==> src/rtl/muldiv_if.sv <==
// Request/response bundle between the pipeline and the HI/LO multiply-divide unit.
interface muldiv_if #(
    parameter int WIDTH = 32
);
    logic             start;
    logic [1:0]       op;
    logic [WIDTH-1:0] a;
    logic [WIDTH-1:0] b;
    logic             cancel;
    logic             wr_hi;
    logic             wr_lo;
    logic [WIDTH-1:0] wr_data;
    logic             busy;
    logic             done;
    logic [WIDTH-1:0] hi;
    logic [WIDTH-1:0] lo;

    modport master (
        output start, op, a, b, cancel, wr_hi, wr_lo, wr_data,
        input  busy, done, hi, lo
    );

    modport slave (
        input  start, op, a, b, cancel, wr_hi, wr_lo, wr_data,
        output busy, done, hi, lo
    );
endinterface

==> src/rtl/muldiv_unit.sv <==
// Iterative multiply/divide unit: one bit per cycle, sign-magnitude operands, HI/LO result registers.
//
// state | meaning
// IDLE  | waiting for start; HI/LO writable when not busy
// RUN   | WIDTH shift-add / restoring-divide steps
// FIX   | sign correction, result staged for commit on the following edge
module muldiv_unit #(
    parameter int WIDTH     = 32,
    parameter bit SIGNED_EN = 1'b1
) (
    input  logic     clk,
    input  logic     rst,
    muldiv_if.slave  bus
);
    localparam int CW = $clog2(WIDTH);

    typedef enum logic [1:0] {
        IDLE = 2'd0,
        RUN  = 2'd1,
        FIX  = 2'd2
    } state_t;

    state_t           state_q, state_d;
    logic [CW-1:0]    cnt_q, cnt_d;
    logic [WIDTH-1:0] acc_hi_q, acc_hi_d;
    logic [WIDTH-1:0] acc_lo_q, acc_lo_d;
    logic [WIDTH-1:0] mcand_q, mcand_d;
    logic             is_div_q, is_div_d;
    logic             dbz_q, dbz_d;
    logic             neg_q_q, neg_q_d;
    logic             neg_r_q, neg_r_d;
    logic [WIDTH-1:0] res_hi_q, res_hi_d;
    logic [WIDTH-1:0] res_lo_q, res_lo_d;
    logic             commit_q, commit_d;
    logic             busy_q, busy_d;
    logic             done_q, done_d;
    logic [WIDTH-1:0] hi_q, hi_d;
    logic [WIDTH-1:0] lo_q, lo_d;

    logic             signed_op;
    logic             a_neg, b_neg;
    logic [WIDTH-1:0] a_mag, b_mag;
    logic [WIDTH:0]   mul_sum;
    logic [WIDTH:0]   div_shift;
    logic             div_ge;
    logic [WIDTH-1:0] div_sub;
    logic [2*WIDTH-1:0] prod, prod_fix;

    always_comb begin
        signed_op = SIGNED_EN && !bus.op[0];
        a_neg     = signed_op && bus.a[WIDTH-1];
        b_neg     = signed_op && bus.b[WIDTH-1];
        a_mag     = a_neg ? (WIDTH'(0) - bus.a) : bus.a;
        b_mag     = b_neg ? (WIDTH'(0) - bus.b) : bus.b;

        mul_sum   = {1'b0, acc_hi_q} + {1'b0, (acc_lo_q[0] ? mcand_q : WIDTH'(0))};
        div_shift = {acc_hi_q, acc_lo_q[WIDTH-1]};
        div_ge    = div_shift >= {1'b0, mcand_q};
        // When the subtract succeeds the true remainder is below the divisor, so the low bits suffice
        div_sub   = div_shift[WIDTH-1:0] - mcand_q;

        prod      = {acc_hi_q, acc_lo_q};
        prod_fix  = neg_q_q ? ((2*WIDTH)'(0) - prod) : prod;
    end

    always_comb begin
        state_d  = state_q;
        cnt_d    = cnt_q;
        acc_hi_d = acc_hi_q;
        acc_lo_d = acc_lo_q;
        mcand_d  = mcand_q;
        is_div_d = is_div_q;
        dbz_d    = dbz_q;
        neg_q_d  = neg_q_q;
        neg_r_d  = neg_r_q;
        res_hi_d = res_hi_q;
        res_lo_d = res_lo_q;
        commit_d = 1'b0;
        done_d   = 1'b0;
        hi_d     = hi_q;
        lo_d     = lo_q;
        busy_d   = (state_q != IDLE) && !bus.cancel;

        if (!busy_q) begin
            if (bus.wr_hi) hi_d = bus.wr_data;
            if (bus.wr_lo) lo_d = bus.wr_data;
        end

        // Result lands one edge after FIX; a cancel in that window still kills it
        if (commit_q && !bus.cancel) begin
            hi_d   = res_hi_q;
            lo_d   = res_lo_q;
            done_d = 1'b1;
        end

        case (state_q)
            IDLE: begin
                if (bus.start && !bus.cancel && !busy_q) begin
                    state_d  = RUN;
                    cnt_d    = '0;
                    is_div_d = bus.op[1];
                    dbz_d    = bus.op[1] && (bus.b == '0);
                    neg_q_d  = a_neg ^ b_neg;
                    neg_r_d  = a_neg;
                    mcand_d  = bus.op[1] ? b_mag : a_mag;
                    acc_hi_d = '0;
                    acc_lo_d = bus.op[1] ? a_mag : b_mag;
                end
            end
            RUN: begin
                if (bus.cancel) begin
                    state_d = IDLE;
                end else begin
                    if (is_div_q) begin
                        acc_hi_d = div_ge ? div_sub : div_shift[WIDTH-1:0];
                        acc_lo_d = {acc_lo_q[WIDTH-2:0], div_ge};
                    end else begin
                        acc_hi_d = mul_sum[WIDTH:1];
                        acc_lo_d = {mul_sum[0], acc_lo_q[WIDTH-1:1]};
                    end
                    cnt_d = cnt_q + CW'(1);
                    if (cnt_q == CW'(WIDTH - 1)) state_d = FIX;
                end
            end
            FIX: begin
                state_d = IDLE;
                if (!bus.cancel) begin
                    commit_d = 1'b1;
                    if (is_div_q) begin
                        res_lo_d = dbz_q ? '1 : (neg_q_q ? (WIDTH'(0) - acc_lo_q) : acc_lo_q);
                        res_hi_d = neg_r_q ? (WIDTH'(0) - acc_hi_q) : acc_hi_q;
                    end else begin
                        res_hi_d = prod_fix[2*WIDTH-1:WIDTH];
                        res_lo_d = prod_fix[WIDTH-1:0];
                    end
                end
            end
            default: state_d = IDLE;
        endcase
    end

    always_ff @(posedge clk) begin
        if (!rst) begin
            state_q  <= IDLE;
            cnt_q    <= '0;
            acc_hi_q <= '0;
            acc_lo_q <= '0;
            mcand_q  <= '0;
            is_div_q <= 1'b0;
            dbz_q    <= 1'b0;
            neg_q_q  <= 1'b0;
            neg_r_q  <= 1'b0;
            res_hi_q <= '0;
            res_lo_q <= '0;
            commit_q <= 1'b0;
            busy_q   <= 1'b0;
            done_q   <= 1'b0;
            hi_q     <= '0;
            lo_q     <= '0;
        end else begin
            state_q  <= state_d;
            cnt_q    <= cnt_d;
            acc_hi_q <= acc_hi_d;
            acc_lo_q <= acc_lo_d;
            mcand_q  <= mcand_d;
            is_div_q <= is_div_d;
            dbz_q    <= dbz_d;
            neg_q_q  <= neg_q_d;
            neg_r_q  <= neg_r_d;
            res_hi_q <= res_hi_d;
            res_lo_q <= res_lo_d;
            commit_q <= commit_d;
            busy_q   <= busy_d;
            done_q   <= done_d;
            hi_q     <= hi_d;
            lo_q     <= lo_d;
        end
    end

    assign bus.busy = busy_q;
    assign bus.done = done_q;
    assign bus.hi   = hi_q;
    assign bus.lo   = lo_q;
endmodule

==> src/flat_wrapper.sv <==
// flat-port wrapper written by rule: the top's interface ports become plain ports
module muldiv_unit_flat 
#(
    parameter int WIDTH     = 32,
    parameter bit SIGNED_EN = 1'b1
)
  (clk, rst, bus_start, bus_op, bus_a, bus_b, bus_cancel, bus_wr_hi, bus_wr_lo, bus_wr_data, bus_busy, bus_done, bus_hi, bus_lo);
  muldiv_if #(.WIDTH(WIDTH)) bus_i ();
  input  logic clk;
  input  logic rst;
  input wire logic [$bits(bus_i.start)-1:0] bus_start;
  input wire logic [$bits(bus_i.op)-1:0] bus_op;
  input wire logic [$bits(bus_i.a)-1:0] bus_a;
  input wire logic [$bits(bus_i.b)-1:0] bus_b;
  input wire logic [$bits(bus_i.cancel)-1:0] bus_cancel;
  input wire logic [$bits(bus_i.wr_hi)-1:0] bus_wr_hi;
  input wire logic [$bits(bus_i.wr_lo)-1:0] bus_wr_lo;
  input wire logic [$bits(bus_i.wr_data)-1:0] bus_wr_data;
  output wire logic [$bits(bus_i.busy)-1:0] bus_busy;
  output wire logic [$bits(bus_i.done)-1:0] bus_done;
  output wire logic [$bits(bus_i.hi)-1:0] bus_hi;
  output wire logic [$bits(bus_i.lo)-1:0] bus_lo;
  assign bus_i.start = bus_start;
  assign bus_i.op = bus_op;
  assign bus_i.a = bus_a;
  assign bus_i.b = bus_b;
  assign bus_i.cancel = bus_cancel;
  assign bus_i.wr_hi = bus_wr_hi;
  assign bus_i.wr_lo = bus_wr_lo;
  assign bus_i.wr_data = bus_wr_data;
  assign bus_busy = bus_i.busy;
  assign bus_done = bus_i.done;
  assign bus_hi = bus_i.hi;
  assign bus_lo = bus_i.lo;
  muldiv_unit #(.WIDTH(WIDTH), .SIGNED_EN(SIGNED_EN)) u_core (.clk(clk), .rst(rst), .bus(bus_i));
endmodule
==> config.mk <==
export PLATFORM = ihp-sg13g2
export DESIGN_NAME = muldiv_unit_flat
export DESIGN_NICKNAME = d
export VERILOG_FILES = /design/src/rtl/muldiv_if.sv /design/src/rtl/muldiv_unit.sv /design/src/flat_wrapper.sv
export SDC_FILE = /design/constraint.sdc
export NUM_CORES = 1
export LEC_CHECK = 0
export BUFFER_PORTS_ARGS = -buffer_cell sg13g2_buf_2
export CORE_ASPECT_RATIO = 1.5
export CORE_MARGIN = 22
export CORE_UTILIZATION = 35
export DETAILED_ROUTE_END_ITERATION = 16
export HOLD_SLACK_MARGIN = 0.03
export PLACE_DENSITY = 0.48
export SETUP_SLACK_MARGIN = 0.2
export SYNTH_ARGS = -nofsm -noshare
export SYNTH_HDL_FRONTEND = slang
export SYNTH_SLANG_ARGS = --single-unit
==> constraint.sdc <==
create_clock -name clk -period 4.07 [get_ports clk]
set_clock_uncertainty 0.2 [all_clocks]
set_input_delay 1.0175 -clock clk [delete_from_list [all_inputs] [get_ports clk]]
set_output_delay 1.0175 -clock clk [all_outputs]
set_load 0.01 [all_outputs]
# Word-level counts from Yosys, hierarchy flattened
# Index checks and enable logic that the tools add are counted.
# W data, S select, Z words.
[op_classes]
add_sub_neg = 8
order_cmp = 1
eq_ne = 7
n_mux = 35
n_bitwise = 2
reduce_logical = 23
[op_table]
columns = ["op", "count"]
rows = [
  ["$mux W32", 23],
  ["$pmux W32 S2", 2],
  ["$sub A1 B32 Y32 const A", 4],
  ["$mux W64", 1],
  ["$sub A1 B64 Y64 const A", 1],
  ["$add A32 B32 Y33", 1],
  ["$ge A33 B32 Y1", 1],
  ["$logic_not A32 Y1", 1],
  ["$sub A32 B32 Y32", 1],
  ["$reduce_and A2 Y1", 6],
  ["$mux W5", 2],
  ["$pmux W5 S2", 1],
  ["$reduce_bool A2 Y1", 4],
  ["$logic_and A1 B1 Y1", 7],
  ["$mux W2", 3],
  ["$add A5 B1 Y5 const B", 1],
  ["$eq A5 B5 Y1 const B", 1],
  ["$ne A2 B2 Y1 const B", 2],
  ["$pmux W2 S2", 1],
  ["$logic_not A1 Y1", 3],
  ["$ne A3 B2 Y1 const B", 1],
  ["$reduce_and A3 Y1", 1],
  ["$eq A2 B1 Y1 const B", 1],
  ["$eq A2 B2 Y1 const B", 1],
  ["5 further kinds", 6],
]
[word_totals]
ff_bits = 238
in_bits = 104
out_inout_bits = 66
elab_cells = 92

# Logic depth before layout (Yosys ltp)
# Gate-level depths: netlist (run 1).
[depth]
depth_word = 6
depth_mapped = 20
depth_no_buf = 12

# Worst setup path after synthesis (run 1)
# OpenSTA, ideal clock, no wires.
[synth_timing]
kind = "input-to-reg"
startpoint = "input port bus_a[1]"
endpoint = "register u_core.mcand_q[30]"
setup_time_ns = 0.126
arrival_time_ns = 2.723
required_time_ns = 3.744
slack_ns = 1.021
path_stages = 16
n_path_buf = 4
path_cell_list = "buf_1 > nor4_1 > and4_1 > buf_2 > nand4_1 > buf_2 > nand3b_1 > buf_1 > nor4_2 > nand3b_1 > o21ai_1 > xnor2_1 > nand2_1 > o21ai_1 > nand2_1 > a21oi_1"
[synth_via]
elab_chain_cells = 3
[synth_rtl]
columns = ["item", "line_no", "source"]
rows = [
  ["start, declared", "flat_wrapper.sv:13", "input wire logic [$bits(bus_i.a)-1:0] bus_a;"],
  ["$sub A1 B32 Y32", "muldiv_unit.sv:53", "a_mag = a_neg ? (WIDTH'(0) - bus.a) : bus.a;"],
  ["$mux W32", "muldiv_unit.sv:53", ""],
  ["$mux W32", "muldiv_unit.sv:105", "mcand_d = bus.op[1] ? b_mag : a_mag;"],
  ["end signal, assigned", "muldiv_unit.sv:165", "mcand_q <= mcand_d;"],
  ["end, declared", "muldiv_unit.sv:27", "logic [WIDTH-1:0] mcand_q, mcand_d;"],
]
# Every way passes these cells.
# A chain may end at the register's enable or synchronous reset.

# Worst setup path after layout (run 1)
[layout_timing]
startpoint = "register u_core.acc_lo_q[0]"
endpoint = "register u_core.acc_hi_q[25]"
[layout_via]
elab_chain_cells = 5
[layout_rtl]
columns = ["item", "line_no", "source"]
rows = [
  ["start, declared", "muldiv_unit.sv:26", "logic [WIDTH-1:0] acc_lo_q, acc_lo_d;"],
  ["start signal, assigned", "muldiv_unit.sv:164", "acc_lo_q <= acc_lo_d;"],
  ["$mux W32", "muldiv_unit.sv:56", "mul_sum = {1'b0, acc_hi_q} + {1'b0, (acc_lo_q[0] ? mcand_q : WIDTH'(0))};"],
  ["$add A32 B32 Y33", "muldiv_unit.sv:56", ""],
  ["$mux W32", "muldiv_unit.sv:114", "if (is_div_q) begin"],
  ["$mux W32", "muldiv_unit.sv:111", "if (bus.cancel) begin"],
  ["$pmux W32 S2", "muldiv_unit.sv:96", "case (state_q)"],
  ["end signal, assigned", "muldiv_unit.sv:163", "acc_hi_q <= acc_hi_d;"],
  ["end, declared", "muldiv_unit.sv:25", "logic [WIDTH-1:0] acc_hi_q, acc_hi_d;"],
]
# Every way passes these cells. The select of a mux whose other input is x is not followed.

==> reports/results.ini, run 1 <==
[outcome]
outcome=completed

[worst_setup_path]
cp-end-kind=flip-flop
arrival_ps=3290
worstPathMaxFanout=7
critical_path_required_ps=4030
critical_path_class=reg2reg
start_kind=flip-flop

[cts]
cts_resized=0
clock_path_buffers=3
hold_buffers=0
clk_pin_slew_ps=30
tritoncts=built
post-cts-setup-buffers=0
clk_latency_ps=270
htree_levels=3
clock_sink_count=238
cts_buffers=39
ctsRootBufferMaster=buf_16

[detailed_routing]
viasPerCell=6.55
drc_errors=0
wl_per_cell_um=33.4
drt_wl_total_um=104000
vias=20500
postRouteAntennaNets=0
drtPass1Iterations=5
drt_iter0_markers=1252

[sta]
fmax_mhz=300
maxSlewViolCount=0
max_slew.worst_pin.slew_ps=522
tns_ps=0
period_needed_ps=3340
rsz0062_at_grt=false
fin_crit_sh=0.820
final_hold_viol_count=0
setup_viol=0
holdWs_ps=95.8
drv_fanout=0
slew_headroom=0.792

[place]
dpl_cell_area_um2=37800
place_hpwl_um=87100
place_congestion=0.559
placedCellCount=3084
port-buffer-count=169

[global_route]
grt_use_total=0.101
grt_max_degree=9
grt.overflow.total=0
grt_pass1_wl_um=151000
grt_pass1_vias=19800
antenna_found_initial=1

[cells_and_area]
nets=3229
drive_gt1_frac=0.0749
layout_commonest_cell=a21oi_1
stdcell_count=3126
area_delta_synth_final_pct=12.1
antenna_cells=0
final_cell_area_um2=39700
final_cell_mix=370 x a21oi_1, 348 x nand2_1, 275 x buf_1
finish.utilization=0.397

[floorplan]
rows=102
die_h_um=434
die_area_um2=132000
start_util=0.354
ios=170
core_region_area_um2=99900
die_w_um=304
tapCellCount=0

[synthesis]
syn_inst=2753
syn_avg_cell_area_um2=12.9
yosysWarningCount=1
ys_seq_area_frac=0.329
syn_area_um2=35400
ys_types=38
synth-seq-cells=238

[power_and_ir_drop]
p_leak_nw=3880
powerDensity_nw_per_um2=163
vdd_drop_max_v=0.00330

[worst_hold_path]
hold_path.class=reg2reg

[job]
drv_cap=0

routing by layer:
metal	wire length [um]	global-route usage
Metal2	52700	0.254
Metal5	71	0
Metal3	45300	0.156
Metal4	6250	0.00436
registers in the layout, indices dropped and copies added (netlist names):
| signal | flops |
|---|---|
| u_core.acc_lo_q | 32 |
| u_core.neg_r_q | 1 |
| u_core.res_hi_q | 32 |
| u_core.commit_q | 1 |
| u_core.bus.done | 1 |
| u_core.neg_q_q | 1 |
| u_core.cnt_q | 5 |
| u_core.mcand_q | 32 |
| u_core.res_lo_q | 32 |
| u_core.acc_hi_q | 32 |
| u_core.state_q | 2 |
| u_core.bus.lo | 32 |
| u_core.bus.busy | 1 |
| u_core.dbz_q | 1 |
| u_core.bus.hi | 32 |
| u_core.is_div_q | 1 |
cells by family (layout without fill, tap and decap cells):
kind of cell    count (synthesis)  after routing  share of synthesized area
buf+inv                       441            577                     0.0945
mux                            42             42                     0.0215
compound gates                805            805                      0.225
other cells                     1            238                   0.000205
flops                         238            238                      0.329
xor+xnor                      202            202                     0.0828
simple gates                 1024           1024                      0.247
path summary, 6_finish.rpt:
check | startpoint | endpoint | slack [ps] | cells past startpoint
setup / recovery | u_core.acc_lo_q[0] | u_core.acc_hi_q[25] | 730 | 12
hold / removal | u_core.res_hi_q[27] | u_core.res_hi_q[27] | 100 | 2
setup reg to reg | u_core.acc_lo_q[0] | u_core.acc_hi_q[25] | 730 | 12
hold reg to reg | u_core.res_hi_q[27] | u_core.res_hi_q[27] | 100 | 2
critical path, cell delays in order (launching register included):
cell and delay [ps]:
dfrbpq_1 280, buf_1 200, buf_1 180, o21ai_1 250
nor4_1 320, nand3_1 230, a21o_1 210, a221oi_1 400
o21ai_1 300, a21o_1 180, a221oi_1 220, mux2_1 210
nand2_1 40
metrics by stage:
| stage | setup WS (ps) | power [mW] |
|---|---|---|
| 4_1_cts | 768 | 6.49 |
| 5_1_grt | 508 | 6.67 |
| 6_report | 733 | 6.46 |
| 2_1_floorplan | 1020 | 3.94 |
| 3_5_place_dp | 664 | 4.23 |
| 3_3_place_gp | 704 | 4.23 |
power breakdown:
group	internal [mW]	total, mW	switching, mW
clock	1.47	2.25	0.782
combinational	0.309	0.861	0.551
sequential	3.27	3.35	0.0780
total	5.05	6.46	1.41
cell type report:
class	count	area, um2
Clock buffer	41	1860
Clock inverter	1	7.26
Fill cell	6573	60200
Inverter	84	459
Multi-Input combinational cell	2073	20400
Sequential cell	238	11700
Tie cell	238	1730
Timing Repair Buffer	451	3590
cells in the mapped netlist, drive strengths merged:
master	n	area (um2)
nand2b	37	341
tiehi	1	7.26
nand2	350	2550
a21oi	371	3370
or4	18	261
mux2	42	762
and2	38	345
buf	357	2890
and4	8	116
nor3	83	775
dfrbpq	238	11700
nand4	23	250
nand3b	10	127
o21ai	218	1980
and3	21	267
nor2b	33	303
nor2	249	1810
inv	84	459
nor4	39	490
or3	22	279
nand3	70	635
or2	23	209
a21o	39	495
xor2	60	871
a221oi	52	755
xnor2	142	2060
a22oi	125	1360
Power figures use the tool's default switching activity.
==> inputs of run 2 (changes only) <==
- clock period: 4.07 -> 3.15 ns (I/O delays scaled with it)
==> run 2 against run 1 <==
Wire length rose by 1.8%. Flip-flop and latch count did not move. Total power is 30% higher. Highest routed layer unchanged.
==> reports/results.ini, run 2 (synthesis gave the netlist of run 1 again) <==
[detailed_routing]
drt_iter0_markers=1431
drc_errors=0
wl_metal3_um=45700
viasPerCell=6.50
drt_wl_total_um=106000
vias=20800
wl_metal2_um=54200
metal4WireLength_um=6280
wl_per_cell_um=33.2
drtPass1Iterations=5
postRouteAntennaNets=0

[cells_and_area]
nets=3299
multi_input_area_um2=20500
regArea_um2=11700
final_cell_area_um2=40400
antenna_cells=0
layout_commonest_cell=a21oi_1
drive_gt1_frac=0.0870
n_fill_cell=6599
final_cell_mix=368 x a21oi_1, 347 x nand2_1, 314 x buf_1
area_delta_synth_final_pct=14.1

[place]
place_congestion=0.558
post-place-ws_ps=-50.1
place_hpwl_um=88900
dpl_cell_area_um2=38300
port-buffer-count=169

[cts]
clk_latency_ps=280
cts_buffers=39
ctsRootBufferMaster=buf_16
clock_path_buffers=3
clk_pin_slew_ps=30
htree_levels=3
clock_sink_count=238
tritoncts=built

[floorplan]
die_h_um=434
start_util=0.354
core_region_area_um2=99900
tapCellCount=0
die_w_um=304
ios=170
die_area_um2=132000
rows=102

[worst_hold_path]
hold_path.class=reg2reg
hold_start=u_core.res_hi_q[27]
hold_path_depth=2
whs_endpoint=u_core.res_hi_q[27]

[worst_setup_path]
r2r_setup_slack_ps=330
r2r_cells=16
arrival_ps=2780
critical_path_class=in2reg
start_kind=primary input
r2r-start=u_core.acc_hi_q[1]
worstPathMaxFanout=6
rr_endpoint=u_core.acc_hi_q[27]
cp-end-kind=flip-flop
critical_path_required_ps=3100

[sta]
rsz0062_at_grt=true
slew_headroom=0.791
final_hold_viol_count=0
maxSlewViolCount=0
period_needed_ps=2830
setup_viol=0
fmax_mhz=353
fin_crit_sh=0.898
layout_setup_ws_ps=320
max_slew.worst_pin.slew_ps=523
drv_fanout=0

[job]
drv_cap=0

[power_and_ir_drop]
p_leak_nw=3840
vdd_drop_max_v=0.00284
powerDensity_nw_per_um2=208

[global_route]
grt.overflow.total=0
grt_pass1_vias=19900
grt_use_total=0.103
grt_pass1_wl_um=154000
grt_max_degree=9
antenna_found_initial=1

[outcome]
outcome=completed

==> run 2: timing repair <==
| item | in CTS | in global routing |
|---|---|---|
| hold endpoints to repair | 0 | 0 |
| pin swaps | 2 | 18 |
| gates resized for setup | 1 | 16 |
| setup buffers | 1 | 18 |
| endpoints found under the setup margin | 2 | 48 |
| hold buffers | 0 | 0 |
==> run 2: power by group <==
group / switching (mW) / internal [mW] / total [mW]
registers: 0.0982 / 4.23 / 4.32
logic: 0.724 / 0.427 / 1.15
clock network: 1.02 / 1.90 / 2.92
total: 1.84 / 6.55 / 8.40
==> run 2: area by class of cell <==
class                           instances  area share
Sequential cell                       238       0.288
Clock inverter                          1    0.000180
Inverter                               84      0.0114
Multi-Input combinational cell       2073       0.506
Clock buffer                           41      0.0460
Tie cell                              238      0.0427
Timing Repair Buffer                  521       0.105
==> run 2: worst max-delay path, stage by stage <==
cell and delay (ps):
buf_2 100, nor4_2 180, nand4_1 120, buf_2 120, nor4_2 200, nand4_1 130, buf_2 130, nor4_2 200
inv_1 80, nor4_1 170, nor2b_2 180, o21ai_1 90, o21ai_1 160, a21o_1 140
==> run 2: routing by layer <==
layer / global-route usage / part of all wire / vias up
Metal3: 0.156 / 0.43 / 724
Metal1: - / - / 10300
Metal4: 0.00342 / 0.059 / 2
Metal5: 0 / 0.000066 / -
Metal2: 0.263 / 0.51 / 9785
==> run 2: per-stage QoR <==
step | util | hold slack, ps | total power, mW | std cells | TNS [ps]
finish | 0.405 | 94.2 | 8.40 | 3196 | 0
global route | 0.405 | 105 | 8.68 | 3196 | 0
CTS | 0.402 | 99.3 | 8.42 | 3178 | 0
detailed placement | 0.383 | 91.8 | 5.50 | 3135 | -50.1
global placement | 0.383 | 89.3 | 5.49 | 3135 | 0
floorplan | - | 67.5 | 5.09 | 2990 | 0
==> run 2: worst max-delay path by stage <==
stage | slack [ps] | start | depth (start not counted) | to
global route | 160 | u_core.acc_lo_q[0] | 17 | u_core.acc_hi_q[31]
floorplan | 330 | bus_a[1] | 16 | u_core.mcand_q[30]
finish | 320 | bus_b[0] | 14 | u_core.acc_lo_q[31]
CTS | 220 | u_core.acc_hi_q[2] | 13 | u_core.acc_hi_q[24]
global placement | 20 | bus_b[0] | 12 | u_core.acc_lo_q[31]
detailed placement | -50 | bus_b[0] | 12 | u_core.acc_lo_q[31]
==> inputs of run 3 (changes only) <==
- BUFFER_PORTS_ARGS: -buffer_cell sg13g2_buf_2 -> not set
- DONT_BUFFER_PORTS: not set -> 1
- PLACE_DENSITY: 0.48 -> 0.46
- clock period: 3.15 -> 2.7 ns (I/O delays scaled with it)
==> run 3 against run 2 <==
The run now ends with negative setup slack unresolved. Total power is 17% higher. Flip-flop and latch count stayed put. Combinational power is 23% higher. Cell area is 2.3% higher. Global-route usage is 0.31 points higher. Via count is 1.0% higher. Critical path depth is 16 higher. Largest cell class unchanged.
==> reports/results.ini, run 3 (synthesis gave the netlist of run 1 again) <==
[sta]
setup_viol=7
drv_fanout=0
layout_setup_ws_ps=-123
period_needed_ps=2820
rsz0062_at_grt=true
maxSlewViolCount=0
slew_headroom=0.801
final_hold_viol_count=0
max_slew.worst_pin.slew_ps=500
fmax_mhz=354
fin_crit_sh=1.05

[floorplan]
die_area_um2=132000
rows=102
die_w_um=304
ios=170
start_util=0.354
core_region_area_um2=99900
tapCellCount=0
die_h_um=434

[worst_hold_path]
whs_endpoint=u_core.res_hi_q[27]
hold_path.class=reg2reg
hold_path_depth=2
hold_start=u_core.res_hi_q[27]

[cts]
clk_pin_slew_ps=30
clock_sink_count=238
clk_latency_ps=280
hold_buffers=0
ctsRootBufferMaster=buf_16
clock_path_buffers=3
cts_buffers=39
tritoncts=built
htree_levels=3

[cells_and_area]
antenna_cells=0
drive_gt1_frac=0.0736
nets=3349
area_delta_synth_final_pct=16.8
layout_commonest_cell=buf_1
final_cell_area_um2=41400
final_cell_mix=469 x buf_1, 343 x nand2_1, 342 x a21oi_1

[power_and_ir_drop]
vdd_drop_max_v=0.00618
p_leak_nw=3800
power.total_mw=9.86
powerDensity_nw_per_um2=238

[outcome]
outcome=finished, violations left
violations=negative setup slack

[global_route]
grt_pass1_vias=20100
grt.overflow.total=0
antenna_found_initial=0
grt_pass1_wl_um=157000
grt_max_degree=86
grt_use_total=0.106

[worst_setup_path]
critical_path_required_ps=2650
rr_endpoint=u_core.acc_hi_q[4]
cp-end-kind=flip-flop
r2r_cells=30
crit_path_frequent_cell=buf_1
arrival_ps=2770
r2r-start=u_core.acc_lo_q[31]
critical_path_class=reg2reg
r2r_setup_slack_ps=-120
worstPathMaxFanout=2
start_kind=flip-flop
cp_slowest_cell=dfrbpq_2
worst_path_largest_cell_delay_ps=180

[detailed_routing]
drc_errors=0
drt_wl_total_um=110000
metal4WireLength_um=6460
wl_metal3_um=47700
drtPass1Iterations=5
wl_per_cell_um=33.9
wl_metal2_um=55800
vias=21000
drt_iter0_markers=1433
postRouteAntennaNets=0
viasPerCell=6.46

[place]
dpl_cell_area_um2=38000
port-buffer-count=0
place_hpwl_um=90200
place_congestion=0.555

[job]
drv_cap=0

## run 3: cell count changes in the layout (fill, tap and decap cells not counted), sizes merged
cell	before	now
buf	562	612
## run 3: final cells by class
class	instances	area, um2
Clock buffer	41	1860
Inverter	84	461
Timing Repair Buffer	571	4830
Fill cell	6533	58600
Clock inverter	1	7.26
Sequential cell	238	11700
Multi-Input combinational cell	2073	20800
Tie cell	238	1730
## run 3: worst max-delay path, delay by kind of cell, from the launching register on
kind / cells / cell delay, ps
AOI/OAI and AO/OA: 3 / 320
DFF: 1 / 180
and+or+nand+nor: 5 / 360
xor gates and xnor gates: 2 / 200
buffers and inverters: 20 / 1440
## run 3: per-stage QoR
step	worst slack [ps]	util	instances	hold slack, ps	setup TNS [ps]
6_report	-123	0.414	3246	94.1	-158
5_1_grt	-311	0.414	3246	112	-2910
4_1_cts	72.7	0.408	3216	97.9	0
3_5_place_dp	-85.1	0.380	3103	90.7	-566
3_3_place_gp	-26.2	0.380	3103	90.2	-34.1
2_1_floorplan	88.1	-	2990	67.5	0
## run 3: power by group
part	total, mW	internal [mW]	switching [mW]
clock network	3.40	2.21	1.19
registers	5.05	4.93	0.119
logic	1.41	0.565	0.842
## run 3: worst max-delay path by stage
| stage | slack, ps | from | endpoint | cells after the start |
|---|---|---|---|---|
| after floorplan | 90 | bus_a[0] | u_core.mcand_q[30] | 16 |
| after global placement | -30 | bus_b[3] | u_core.mcand_q[20] | 12 |
| after detailed placement | -90 | bus_b[3] | u_core.mcand_q[20] | 12 |
| after CTS | 70 | u_core.acc_lo_q[31] | u_core.acc_hi_q[24] | 15 |
| after global routing | -310 | u_core.mcand_q[1] | u_core.acc_hi_q[4] | 30 |
| final | -120 | u_core.acc_lo_q[31] | u_core.acc_hi_q[4] | 30 |
## run 3: timing repair
action | CTS | global route
pin swaps | 62 | 80
setup buffers | 71 | 30
setup endpoints to repair | 49 | 72
gates resized for setup | 76 | 60
## run 3: per-layer routing
| metal | share of wire | GRT usage | up-vias |
|---|---|---|---|
| Metal5 | 0.00012 | 0 | - |
| Metal3 | 0.43 | 0.163 | 766 |
| Metal4 | 0.059 | 0.00658 | 6 |
| Metal2 | 0.51 | 0.265 | 9833 |
| Metal1 | - | - | 10400 |
